$ cat src/rtl/sprite_pkg.sv
// Shared sprite geometry and colour constants used by the position controller,
// the renderers and the pixel mixer.
package sprite_pkg;

  localparam int SPRITE_W = 32;
  localparam int SPRITE_H = 32;
  localparam int SCREEN_W = 640;
  localparam int SCREEN_H = 480;
  localparam int COLOR_W  = 12;
  localparam int POS_W    = 10;

  localparam logic [COLOR_W-1:0] KEY_COLOR = 12'hF0F;

  typedef logic [POS_W-1:0] pos_t;

endpackage

$ cat src/rtl/sprite_box_test.sv
// Combinational hit test of a scan pixel against a sprite box, plus the pixel
// offset inside the box. Shared by every sprite renderer.
module sprite_box_test
  import sprite_pkg::*;
#(
  parameter int BOX_W = SPRITE_W,
  parameter int BOX_H = SPRITE_H
) (
  input  logic [POS_W-1:0] pixel_x,
  input  logic [POS_W-1:0] pixel_y,
  input  logic [POS_W-1:0] box_x,
  input  logic [POS_W-1:0] box_y,
  input  logic             video_on,
  output logic             in_box,
  output logic [POS_W:0]   dx,
  output logic [POS_W:0]   dy
);

  logic [POS_W:0] x_end;
  logic [POS_W:0] y_end;
  logic           in_x;
  logic           in_y;

  // One extra bit keeps box ends past the right/bottom screen edge from wrapping.
  assign dx    = {1'b0, pixel_x} - {1'b0, box_x};
  assign dy    = {1'b0, pixel_y} - {1'b0, box_y};
  assign x_end = {1'b0, box_x} + (POS_W+1)'(BOX_W);
  assign y_end = {1'b0, box_y} + (POS_W+1)'(BOX_H);

  assign in_x   = (pixel_x >= box_x) && ({1'b0, pixel_x} < x_end);
  assign in_y   = (pixel_y >= box_y) && ({1'b0, pixel_y} < y_end);
  assign in_box = video_on && in_x && in_y;

endmodule

$ cat src/rtl/user_sprite_renderer.sv
// Player sprite renderer: per-frame position latch, box test, external sprite
// ROM fetch and colour-key transparency in a fixed 3-cycle pipeline.
module user_sprite_renderer #(
  parameter int                 SPRITE_W  = sprite_pkg::SPRITE_W,
  parameter int                 SPRITE_H  = sprite_pkg::SPRITE_H,
  parameter int                 COLOR_W   = sprite_pkg::COLOR_W,
  parameter logic [COLOR_W-1:0] KEY_COLOR = sprite_pkg::KEY_COLOR,
  parameter logic [9:0]         RESET_X   = 10'd280,
  parameter logic [9:0]         RESET_Y   = 10'd400
) (
  input  logic               clk25,
  input  logic               rst_n,
  input  logic [9:0]         sprite_x,
  input  logic [9:0]         sprite_y,
  input  logic               frame_start,
  input  logic [9:0]         pixel_x,
  input  logic [9:0]         pixel_y,
  input  logic               video_on,
  output logic [9:0]         rom_addr,
  input  logic [COLOR_W-1:0] rom_data,
  output logic               pix_valid,
  output logic               pix_hit,
  output logic [COLOR_W-1:0] pix_rgb
);
  import sprite_pkg::*;

  localparam int COL_B = $clog2(SPRITE_W);
  localparam int ROW_B = $clog2(SPRITE_H);

  logic [9:0]  lat_x;
  logic [9:0]  lat_y;
  logic        in_box_p0;
  logic [10:0] dx_p0;
  logic [10:0] dy_p0;
  logic        hit_p1;
  logic        vld_p1;
  logic        hit_p2;
  logic        vld_p2;
  logic        opaque_p2;
  logic        unused_offset_bits;

  sprite_box_test #(
    .BOX_W(SPRITE_W),
    .BOX_H(SPRITE_H)
  ) u_box (
    .pixel_x (pixel_x),
    .pixel_y (pixel_y),
    .box_x   (lat_x),
    .box_y   (lat_y),
    .video_on(video_on),
    .in_box  (in_box_p0),
    .dx      (dx_p0),
    .dy      (dy_p0)
  );

  assign unused_offset_bits = ^{dx_p0[10:COL_B], dy_p0[10:ROW_B]};
  assign opaque_p2          = hit_p2 && (rom_data != KEY_COLOR);

  always_ff @(posedge clk25 or negedge rst_n) begin
    if (!rst_n) begin
      lat_x     <= RESET_X;
      lat_y     <= RESET_Y;
      rom_addr  <= '0;
      hit_p1    <= 1'b0;
      vld_p1    <= 1'b0;
      hit_p2    <= 1'b0;
      vld_p2    <= 1'b0;
      pix_valid <= 1'b0;
      pix_hit   <= 1'b0;
      pix_rgb   <= '0;
    end else begin
      // The compare in the frame_start cycle still sees the previous latch.
      if (frame_start) begin
        lat_x <= sprite_x;
        lat_y <= sprite_y;
      end
      // Stage 0 -> 1: box test result and ROM address
      rom_addr <= in_box_p0 ? 10'({dy_p0[ROW_B-1:0], dx_p0[COL_B-1:0]}) : '0;
      hit_p1   <= in_box_p0;
      vld_p1   <= video_on;
      // Stage 1 -> 2: ROM fetch in flight
      hit_p2   <= hit_p1;
      vld_p2   <= vld_p1;
      // Stage 2 -> 3: colour key and output
      pix_hit   <= opaque_p2;
      pix_rgb   <= opaque_p2 ? rom_data : '0;
      pix_valid <= vld_p2;
    end
  end

endmodule

$ cat config.mk
export PLATFORM = asap7
export DESIGN_NAME = user_sprite_renderer
export DESIGN_NICKNAME = d
export VERILOG_FILES = /design/src/rtl/sprite_pkg.sv /design/src/rtl/sprite_box_test.sv /design/src/rtl/user_sprite_renderer.sv
export SDC_FILE = /design/constraint.sdc
export NUM_CORES = 1
export LEC_CHECK = 0
export ABC_AREA = 1
export BUFFER_PORTS_ARGS = -buffer_cell BUFx2_ASAP7_75t_R
export CAP_MARGIN = 10
export CELL_PAD_IN_SITES_DETAIL_PLACEMENT = 1
export CELL_PAD_IN_SITES_GLOBAL_PLACEMENT = 2
export CORE_MARGIN = 1
export CORE_UTILIZATION = 36
export CORNER = TC
export CTS_BUF_LIST = BUFx16f_ASAP7_75t_R
export DETAILED_ROUTE_END_ITERATION = 6
export PLACE_DENSITY = 0.84
export SLEW_MARGIN = 10
export SYNTH_ARGS = -nofsm -noshare
export SYNTH_HDL_FRONTEND = slang
export SYNTH_SLANG_ARGS = --single-unit
$ cat constraint.sdc
# times in ps, capacitances in fF
create_clock -name clk25 -period 330 [get_ports clk25]
set_input_delay 33 -clock clk25 [delete_from_list [all_inputs] [get_ports clk25]]
set_output_delay 33 -clock clk25 [all_outputs]
set_load 0.5 [all_outputs]
=== Word-level counts from Yosys, hierarchy flattened ===
Index checks and enable logic that the tools add are counted.
W data, S select, Z words.

* Input port bits: 56
* Word-level logic and storage cells: 26
* Bits in registers: 48
* Output and inout port bits: 24

* Mux-type cells: 2
* Equal/unequal tests: 1
* $add $sub $neg: 4
* $lt $le $gt $ge: 4
* Reduce and logical (&&, ||, !) cells: 5

{| class="wikitable"
|+ Operators with widths
! cell !! count
|-
| $add A10 B6 Y11 const B || 2
|-
| $lt A10 B11 Y1 || 2
|-
| $ge A10 B10 Y1 || 2
|-
| $mux W12 || 1
|-
| $ne A12 B12 Y1 const B || 1
|-
| $mux W10 || 1
|-
| $sub A5 B5 Y5 || 2
|-
| $logic_and A1 B1 Y1 || 5
|}

=== Depth between registers and ports, before layout ===
Gate-level depths: netlist of the first run.

* Depth in word-level cells: 6
* Mapped depth: 12
* Gate-level depth less buffers: 11

=== By module ===
A second synthesis of the first run with hierarchy kept.

* Cells, all modules: 389
* Area, all modules: 49.426 µm²

{| class="wikitable"
|+ By module, submodules not included
! module !! cells an instance !! sequential area each (µm²) !! instances !! area an instance (µm²)
|-
| user_sprite_renderer || 188 || 18.196 || 1 || 28.548
|-
| sprite_box_test || 201 || 0.000 || 1 || 20.879
|}

=== Worst setup path before layout of the first run ===
OpenSTA, ideal clock, no wires.

* Path type: reg-to-reg
* From: register lat_x[0]
* To: register rom_addr[4]
* Path slack: 16.9 ps
* Setup time: 8.4 ps
* Path buffers: 1
* Clock period less this slack: 313.1 ps
* Data required time: 321.6 ps
* Arrival: 304.7 ps
* Stages on the path, launching flop included: 13
* Cell sequence: DFFASRHQNx1 > NOR2x1 > FAx1 > INVx1 > FAx1 > INVx1 > OAI21x1 > AOI21x1 > OAI21x1 > NAND2x1 > NAND3x2 > BUFx12f > NOR3x2

* Word-level cells in the longest chain between the ends: 6
* Elaborated cells between the ends (all ways): 8
* Those cells by class: 2 x add/sub; 2 x order compare; 1 x mux; 3 x reduce/logical

{| class="wikitable"
|+ Ends and longest elaborated chain
! what !! line !! text
|-
| from (decl) || user_sprite_renderer.sv:30 || <nowiki>logic [9:0] lat_x;</nowiki>
|-
| from (signal assigned) || user_sprite_renderer.sv:74 || <nowiki>lat_x <= sprite_x;</nowiki>
|-
| $add A10 B6 Y11 || sprite_box_test.sv:27 || <nowiki>assign x_end = {1'b0, box_x} + (POS_W+1)'(BOX_W);</nowiki>
|-
| $lt A10 B11 Y1 || sprite_box_test.sv:30 || <nowiki>assign in_x = (pixel_x >= box_x) && ({1'b0, pixel_x} < x_end);</nowiki>
|-
| $logic_and A1 B1 Y1 || sprite_box_test.sv:30 ||
|-
| $logic_and A1 B1 Y1 (2 in a row) || sprite_box_test.sv:32 || <nowiki>assign in_box = video_on && in_x && in_y;</nowiki>
|-
| $mux W10 (*) || user_sprite_renderer.sv:78 || <nowiki>rom_addr <= in_box_p0 ? 10'({dy_p0[ROW_B-1:0], dx_p0[COL_B-1:0]}) : '0;</nowiki>
|-
| to (signal assigned) || user_sprite_renderer.sv:78 ||
|-
| to (decl) || user_sprite_renderer.sv:19 || <nowiki>output logic [9:0] rom_addr,</nowiki>
|}

Mark *: on every way between the ends. The rest lies on a longest branch, timed or not.
A chain may end at the register's enable or synchronous reset.

=== Final worst setup path of the first run ===
* From: register lat_x[1]
* To: register rom_addr[4]

Same word-level chain as after synthesis.

==> metrics.txt, run 1 <==
run status completed; WP buf/inv 4; largest net degree at the start of global routing 41; vias in the first global route 3001; Reg clk slew, reported paths 13 ps; Fmax achieved 3.20 GHz; Antenna Nets Post-Route 0; leakage power 0.0368 uW; Root Buffer BUFx16f; # port buffers 79; core footprint 125 sq um; Final period util 0.948; DIE HEIGHT 13.4 um; Int Pwr 303 uW; FF-to-FF End rom_addr[4]$_DFF_PN0_; detailed-route wire length 798 um; most frequent cells in the layout 80 x BUFx2, 71 x INVx1, 49 x NOR2x1, 48 x DFFASRHQNx1, 48 x TIEHIx1; Final HPWL DP 685 um; clock period minus worst slack 313 ps; share of cells above drive strength 1 0.337; critical path required time 365 ps; Worst-Skew Late Latency 42 ps; # clock sinks 48; pre-CTS worst setup slack 9.22 ps; Worst Min Path Start sprite_y[4]; initial core utilization 0.371; Tot GR Track Use 0.0588; synthesized flop and latch total 48; worst reg2reg setup slack 17 ps; cell family with most CP delay buffers and inverters; Die Wd 13.4 um; worst slew pin tran 178 ps; nets 518; critical-path cell list INVx1 > FAx1 > INVx1 > FAx1 > INVx1 > OAI21x1 > AOI21x1 > OAI21x1 > NAND2x1 > NAND3x2 > BUFx4f > NOR3x2; area of the die 178 sq um; RSZ-0062 raised after global routing false; Clock Tree Buf Depth 2; worst-path fanout max 5; Area contributors post-synth DFFASRHQNx1 39%, NOR2x1 9.2%, INVx1 6.7%, NOR3x2 6.3%, XOR2x2 5.9%; R2R cell count 12; post-synth top area share 0.392; DRC Markers 0; sequential fraction of the synthesis area 0.392; slowest library cell on the worst path DFFASRHQNx1; Power per Cell Area 8190 mW/mm^2; n_diodes 0; Clock power frac 0.389; sw power 169 uW; power share of the combinational group 0.314; IO Count 80; hold depth 2; Seq pwr share 0.298; post-synthesis cell type count 34; vias per inst 5.27; cell area after synthesis 46.4 sq um; worst stage delay on the critical path 60 ps; final setup TNS 0 ps; worst hold path class primary input to flip-flop; Post-Syn Instances 330; RD Place Congestion 0.497; Crit Path Class flip-flop to flip-flop; 1st-pass router iterations 2; area grow syn2layout 24.3%; Slew HR 0.443; first-pass GRT wire length 1350 um; final setup fails 0; total gr overflow 0; vias 2857; Top cell by count, worst path INVx1; site row count 41; Startpoint Class flip-flop; commonest non-fill, non-tap cell in the layout BUFx2; Critical R2R Launch lat_x[1]$_DFFE_PN0P_; Post-CTS Setup Inserts 0; Hold EP lat_y[4]$_DFFE_PN1P_; Warnings, synthesis 1; Final Hold Viols 0; worst vdd ir 4.15 mV; CTS Buf Count 5; Critical Path AT 347 ps; clk_skew 3.42 ps; max-slew violation count 0; Post-Place Cells 533; Crit. End Element flip-flop; syn_area_per_cell 0.141 sq um; H-tree levels 2; maxcap violations 0; most area-hungry cell type in the Yosys netlist DFFASRHQNx1; worst setup margin 17.3 ps; Wirelength per Cell 1.47 um; Iter 0 DRT Violations 38; Cell Count, Final, Fillers Out 542; CTS tree built; switch share 0.358
[per-layer routing]
metal	vias to the layer above	global-route usage	wire length [um]
M7	-	0	0
M1	1178	-	-
M3	111	0.117	374
M5	0	0.0237	39
M4	36	0.0181	52
M2	1532	0.131	331
M6	0	0	0
[through the flow]
stage,area (sq um),total power [uW],utilization,hold WS [ps]
final,57.7,472,0.462,10.5
after global routing,57.7,490,0.462,8.05
after CTS,57.7,476,0.462,9.95
after detailed placement,55.7,293,0.446,42.9
after global placement,55.7,290,0.446,42.7
after floorplan,48.5,266,-,6.33
[final cells by class]
cell class | instances | area, sq um
Clock inverter | 3 | 0.277
Fill cell | 868 | 67.2
Sequential cell | 48 | 18.2
Inverter | 71 | 3.11
Timing Repair Buffer | 86 | 6.50
Tie cell | 48 | 2.10
Tap cell | 82 | 2.39
Multi-Input combinational cell | 199 | 23.5
Clock buffer | 5 | 1.60
[Yosys cell counts, drive strengths merged]
library cell / n
INV: 71
NOR2: 53
DFFASRHQN: 48
NAND2: 32
AO21: 23
XOR2: 18
OAI21: 13
BUF: 11
NOR3: 10
AOI21: 9
AND2: 7
OA21: 6
XNOR2: 6
MAJ: 4
NAND3: 4
FA: 3
OR2: 3
AND4: 2
OA22: 2
AND3: 1
AND5: 1
OAI22: 1
OR3: 1
TIEHI: 1
[worst reg2reg max path, stage delays in order, from the launching register on]
cell and delay, ps:
DFFASRHQNx1 60, INVx1 18, FAx1 31, INVx1 20, FAx1 32, INVx1 17
OAI21x1 17, AOI21x1 13, OAI21x1 14, NAND2x1 16, NAND3x2 18, BUFx4f 33
NOR3x2 17
[state kept, by name, summed over array words and instances, names as in the netlist]
| register | cells |
|---|---|
| pix_valid | 1 |
| vld_p2 | 1 |
| hit_p1 | 1 |
| pix_rgb | 12 |
| pix_hit | 1 |
| lat_y | 10 |
| hit_p2 | 1 |
| rom_addr | 10 |
| lat_x | 10 |
| vld_p1 | 1 |
[power groups by stage]
stage	Clock, uW	Sequential (uW)	Combinational (uW)
after floorplan	0	140	127
after global placement	0	143	147
after detailed placement	0	143	150
after CTS	185	141	150
after global routing	192	141	157
final	184	141	148
[cell families (layout without fill, tap and decap cells)]
family	after synthesis	after routing	synth area share
AO/OA/AOI/OAI	54	54	0.122
XOR/XNOR	24	24	0.0839
adder cells (fa/ha/maj)	7	7	0.0248
buffers and inverters	82	165	0.0999
flip-flops	48	48	0.392
other	1	48	0.000943
AND/OR/NAND/NOR	114	114	0.277
[worst max path at each step]
| stage | from | slack (ps) | endpoint | cells past startpoint |
|---|---|---|---|---|
| finish | lat_x[1]$_DFFE_PN0P_ | 17 | rom_addr[4]$_DFF_PN0_ | 12 |
| global route | lat_x[0]$_DFFE_PN0P_ | 0.4 | rom_addr[4]$_DFF_PN0_ | 12 |
| CTS | lat_x[1]$_DFFE_PN0P_ | 10 | rom_addr[4]$_DFF_PN0_ | 12 |
| detailed placement | lat_x[1]$_DFFE_PN0P_ | 9 | rom_addr[0]$_DFF_PN0_ | 12 |
| global placement | lat_x[1]$_DFFE_PN0P_ | 14 | rom_addr[1]$_DFF_PN0_ | 12 |
| floorplan | lat_x[0]$_DFFE_PN0P_ | 17 | rom_addr[4]$_DFF_PN0_ | 12 |
[what timing repair did]
item,in CTS,in global routing
endpoints found under the hold margin,1,0
gates resized for setup,0,1
hold buffers,1,0
setup endpoints to repair,0,5
Power figures use the tool's default switching activity.
==> run 2: changes to the inputs <==
--- a/config.mk
+++ b/config.mk
@@ -6,7 +6,7 @@
 export NUM_CORES = 1
 export LEC_CHECK = 0
 export ABC_AREA = 1
-export BUFFER_PORTS_ARGS = -buffer_cell BUFx2_ASAP7_75t_R
+export BUFFER_PORTS_ARGS = -buffer_cell BUFx3_ASAP7_75t_R
 export CAP_MARGIN = 10
 export CELL_PAD_IN_SITES_DETAIL_PLACEMENT = 1
 export CELL_PAD_IN_SITES_GLOBAL_PLACEMENT = 2
==> run 2 against run 1 <==
  * Combinational power increased by 3%
  * Clock skew fell by 0.41 ps
  * Register-to-register slack is essentially flat
  * Via count down 1.3%
  * Die area did not move
  * Core utilization grew 0.82 points
  * Wire length down 0.50%
  * Sequential power is essentially flat
  * Worst hold slack worse by 0.60 ps
  * Count of clock-buffer cells in the layout is the same
  * Critical path type unchanged
==> metrics.txt, run 2 (synthesis gave the netlist of run 1 again) <==
run status completed; Hold EP lat_y[4]$_DFFE_PN1P_; first-pass GRT wire length 1360 um (+0.22%); Top reg by flops pix_rgb; Post-DP Area 56.8 sq um (+1.9%); Critical R2R Launch lat_x[0]$_DFFE_PN0P_; WP buf/inv 3 (-1); final setup fails 0 (unchanged); vias 2821 (-1.3%); hold slack 9.90 ps (-0.599 ps); max reg flops 12 (unchanged); Wirelength per Cell 1.47 um (-0.32%); total gr overflow 0 (unchanged); core footprint 125 sq um (unchanged); Crit. End Element flip-flop; worst hold path class primary input to flip-flop; Die Wd 13.4 um (unchanged); IO Count 80 (unchanged); area grow syn2layout 26.5%; most frequent cells in the layout 81 x BUFx3, 71 x INVx1, 49 x NOR2x1, 48 x DFFASRHQNx1, 48 x TIEHIx1; Final period util 0.945 (-0.00281); M4 Routed Length 53 um (+1.9%); CTS tree built; Critical Path AT 346 ps (about the same); wire length on M2 325 um (-1.8%); DIE HEIGHT 13.4 um (unchanged); Antenna Nets Post-Route 0 (unchanged); Final HPWL DP 663 um (-3.2%); final setup TNS 0 ps (unchanged); Post-CTS Setup Inserts 0 (unchanged); M3 WL 370 um (-1.1%); site row count 41 (unchanged); RD Place Congestion 0.499 (+0.36%); Iter 0 DRT Violations 15 (-61%); nets 517 (-0.19%); commonest non-fill, non-tap cell in the layout BUFx3; worst slew pin tran 157 ps (-21.0 ps); DRC Markers 0 (unchanged); share of cells above drive strength 1 0.336 (-0.00144); area of the die 178 sq um (unchanged); n_diodes 0 (unchanged); detailed-route wire length 794 um (-0.50%); Crit Path Class flip-flop to flip-flop; hold depth 2 (unchanged); # clock sinks 48 (unchanged); Startpoint Class flip-flop; final instance area 58.7 sq um (+1.8%); worst-path fanout max 5 (unchanged); Slew HR 0.508 (+0.0657); maxcap violations 0 (unchanged); 1st-pass router iterations 2 (unchanged); FF-to-FF End rom_addr[1]$_DFF_PN0_; Worst Min Path Start sprite_y[4]; initial core utilization 0.371 (unchanged); vias in the first global route 2957 (-1.5%); worst reg2reg setup slack 18 ps (about the same); critical path required time 364 ps (about the same); Fmax achieved 3.21 GHz (+0.30%); slowest library cell on the worst path DFFASRHQNx1; Final Hold Viols 0 (unchanged); worst vdd ir 4.24 mV (+2.0%); Clock Tree Buf Depth 2 (unchanged); Power per Cell Area 8060 mW/mm^2 (-1.5%); RSZ-0062 raised after global routing false; critical-path cell list NOR2x1 > FAx1 > INVx1 > FAx1 > INVx1 > OAI21x1 > AOI21x1 > OAI21x1 > NAND2x1 > NAND3x2 > BUFx4f > NOR3x2; top layer in use M5; vias per inst 5.21 (-1.1%); CTS Buf Count 5 (unchanged); largest net degree at the start of global routing 49 (+20%); cell family with most CP delay buffers and inverters; # port buffers 79 (unchanged); R2R cell count 12 (unchanged); max-slew violation count 0 (unchanged); Tot GR Track Use 0.0586 (-0.000181); fill count 846 (-2.5%); leakage power 0.0401 uW (+8.7%); Root Buffer BUFx16f; Design Power 474 uW (+0.23%); H-tree levels 2 (unchanged); Reg clk slew, reported paths 13 ps (about the same); clock period minus worst slack 312 ps (-0.926 ps); Worst-Skew Late Latency 41 ps (about the same); clk_skew 3.01 ps (-0.411 ps); worst stage delay on the critical path 62 ps (+2 ps)
[run 2: cell count changes in the layout (fill, tap and decap cells not counted), sizes merged]
cell	previous run	this run
BUF	91	90
[run 2: area by class of cell]
| class | count | area [sq um] | area share |
|---|---|---|---|
| multi-input combinational | 199 | 23.5 | 0.401 |
| timing repair buffer | 85 | 7.57 | 0.129 |
| sequential | 48 | 18.2 | 0.310 |
| tap | 82 | 2.39 | 0.0407 |
| inverter | 71 | 3.11 | 0.0529 |
| clock buffer | 5 | 1.60 | 0.0273 |
| clock inverter | 3 | 0.233 | 0.00397 |
| tie | 48 | 2.10 | 0.0357 |
[run 2: layer usage]
metal,vias to the layer above,track usage
M2,1496,0.130
M3,112,0.115
M1,1178,-
M4,35,0.0190
M6,0,0
M7,-,0
M5,0,0.0244
[run 2: what timing repair did]
action,4_1_cts,5_1_grt
hold buffers,1,0
resized for setup,0,1
endpoints found under the setup margin,0,5
endpoints found under the hold margin,1,0
[run 2: power breakdown]
group | total, uW | internal (uW) | leakage, uW | switching [uW]
logic | 153 | 69.5 | 0.0297 | 83.0
clock network | 180 | 109 | 0.00281 | 71.6
registers | 141 | 129 | 0.00756 | 11.8
[run 2: how the worst max path moves through the flow]
stage	from	to	slack [ps]	cells after the start
floorplan	lat_x[0]$_DFFE_PN0P_	rom_addr[4]$_DFF_PN0_	17	12
global placement	lat_x[1]$_DFFE_PN0P_	rom_addr[1]$_DFF_PN0_	15	12
detailed placement	lat_x[1]$_DFFE_PN0P_	rom_addr[0]$_DFF_PN0_	11	12
CTS	lat_x[0]$_DFFE_PN0P_	rom_addr[1]$_DFF_PN0_	11	12
global route	lat_x[0]$_DFFE_PN0P_	rom_addr[1]$_DFF_PN0_	3	12
finish	lat_x[0]$_DFFE_PN0P_	rom_addr[1]$_DFF_PN0_	18	12
[run 2: through the flow]
step | cells | util | setup WS (ps)
after global routing | 541 | 0.470 | 2.94
after detailed placement | 532 | 0.455 | 11.0
final | 541 | 0.470 | 18.2
after global placement | 532 | 0.455 | 14.9
after CTS | 541 | 0.470 | 10.6
after floorplan | 377 | - | 16.9
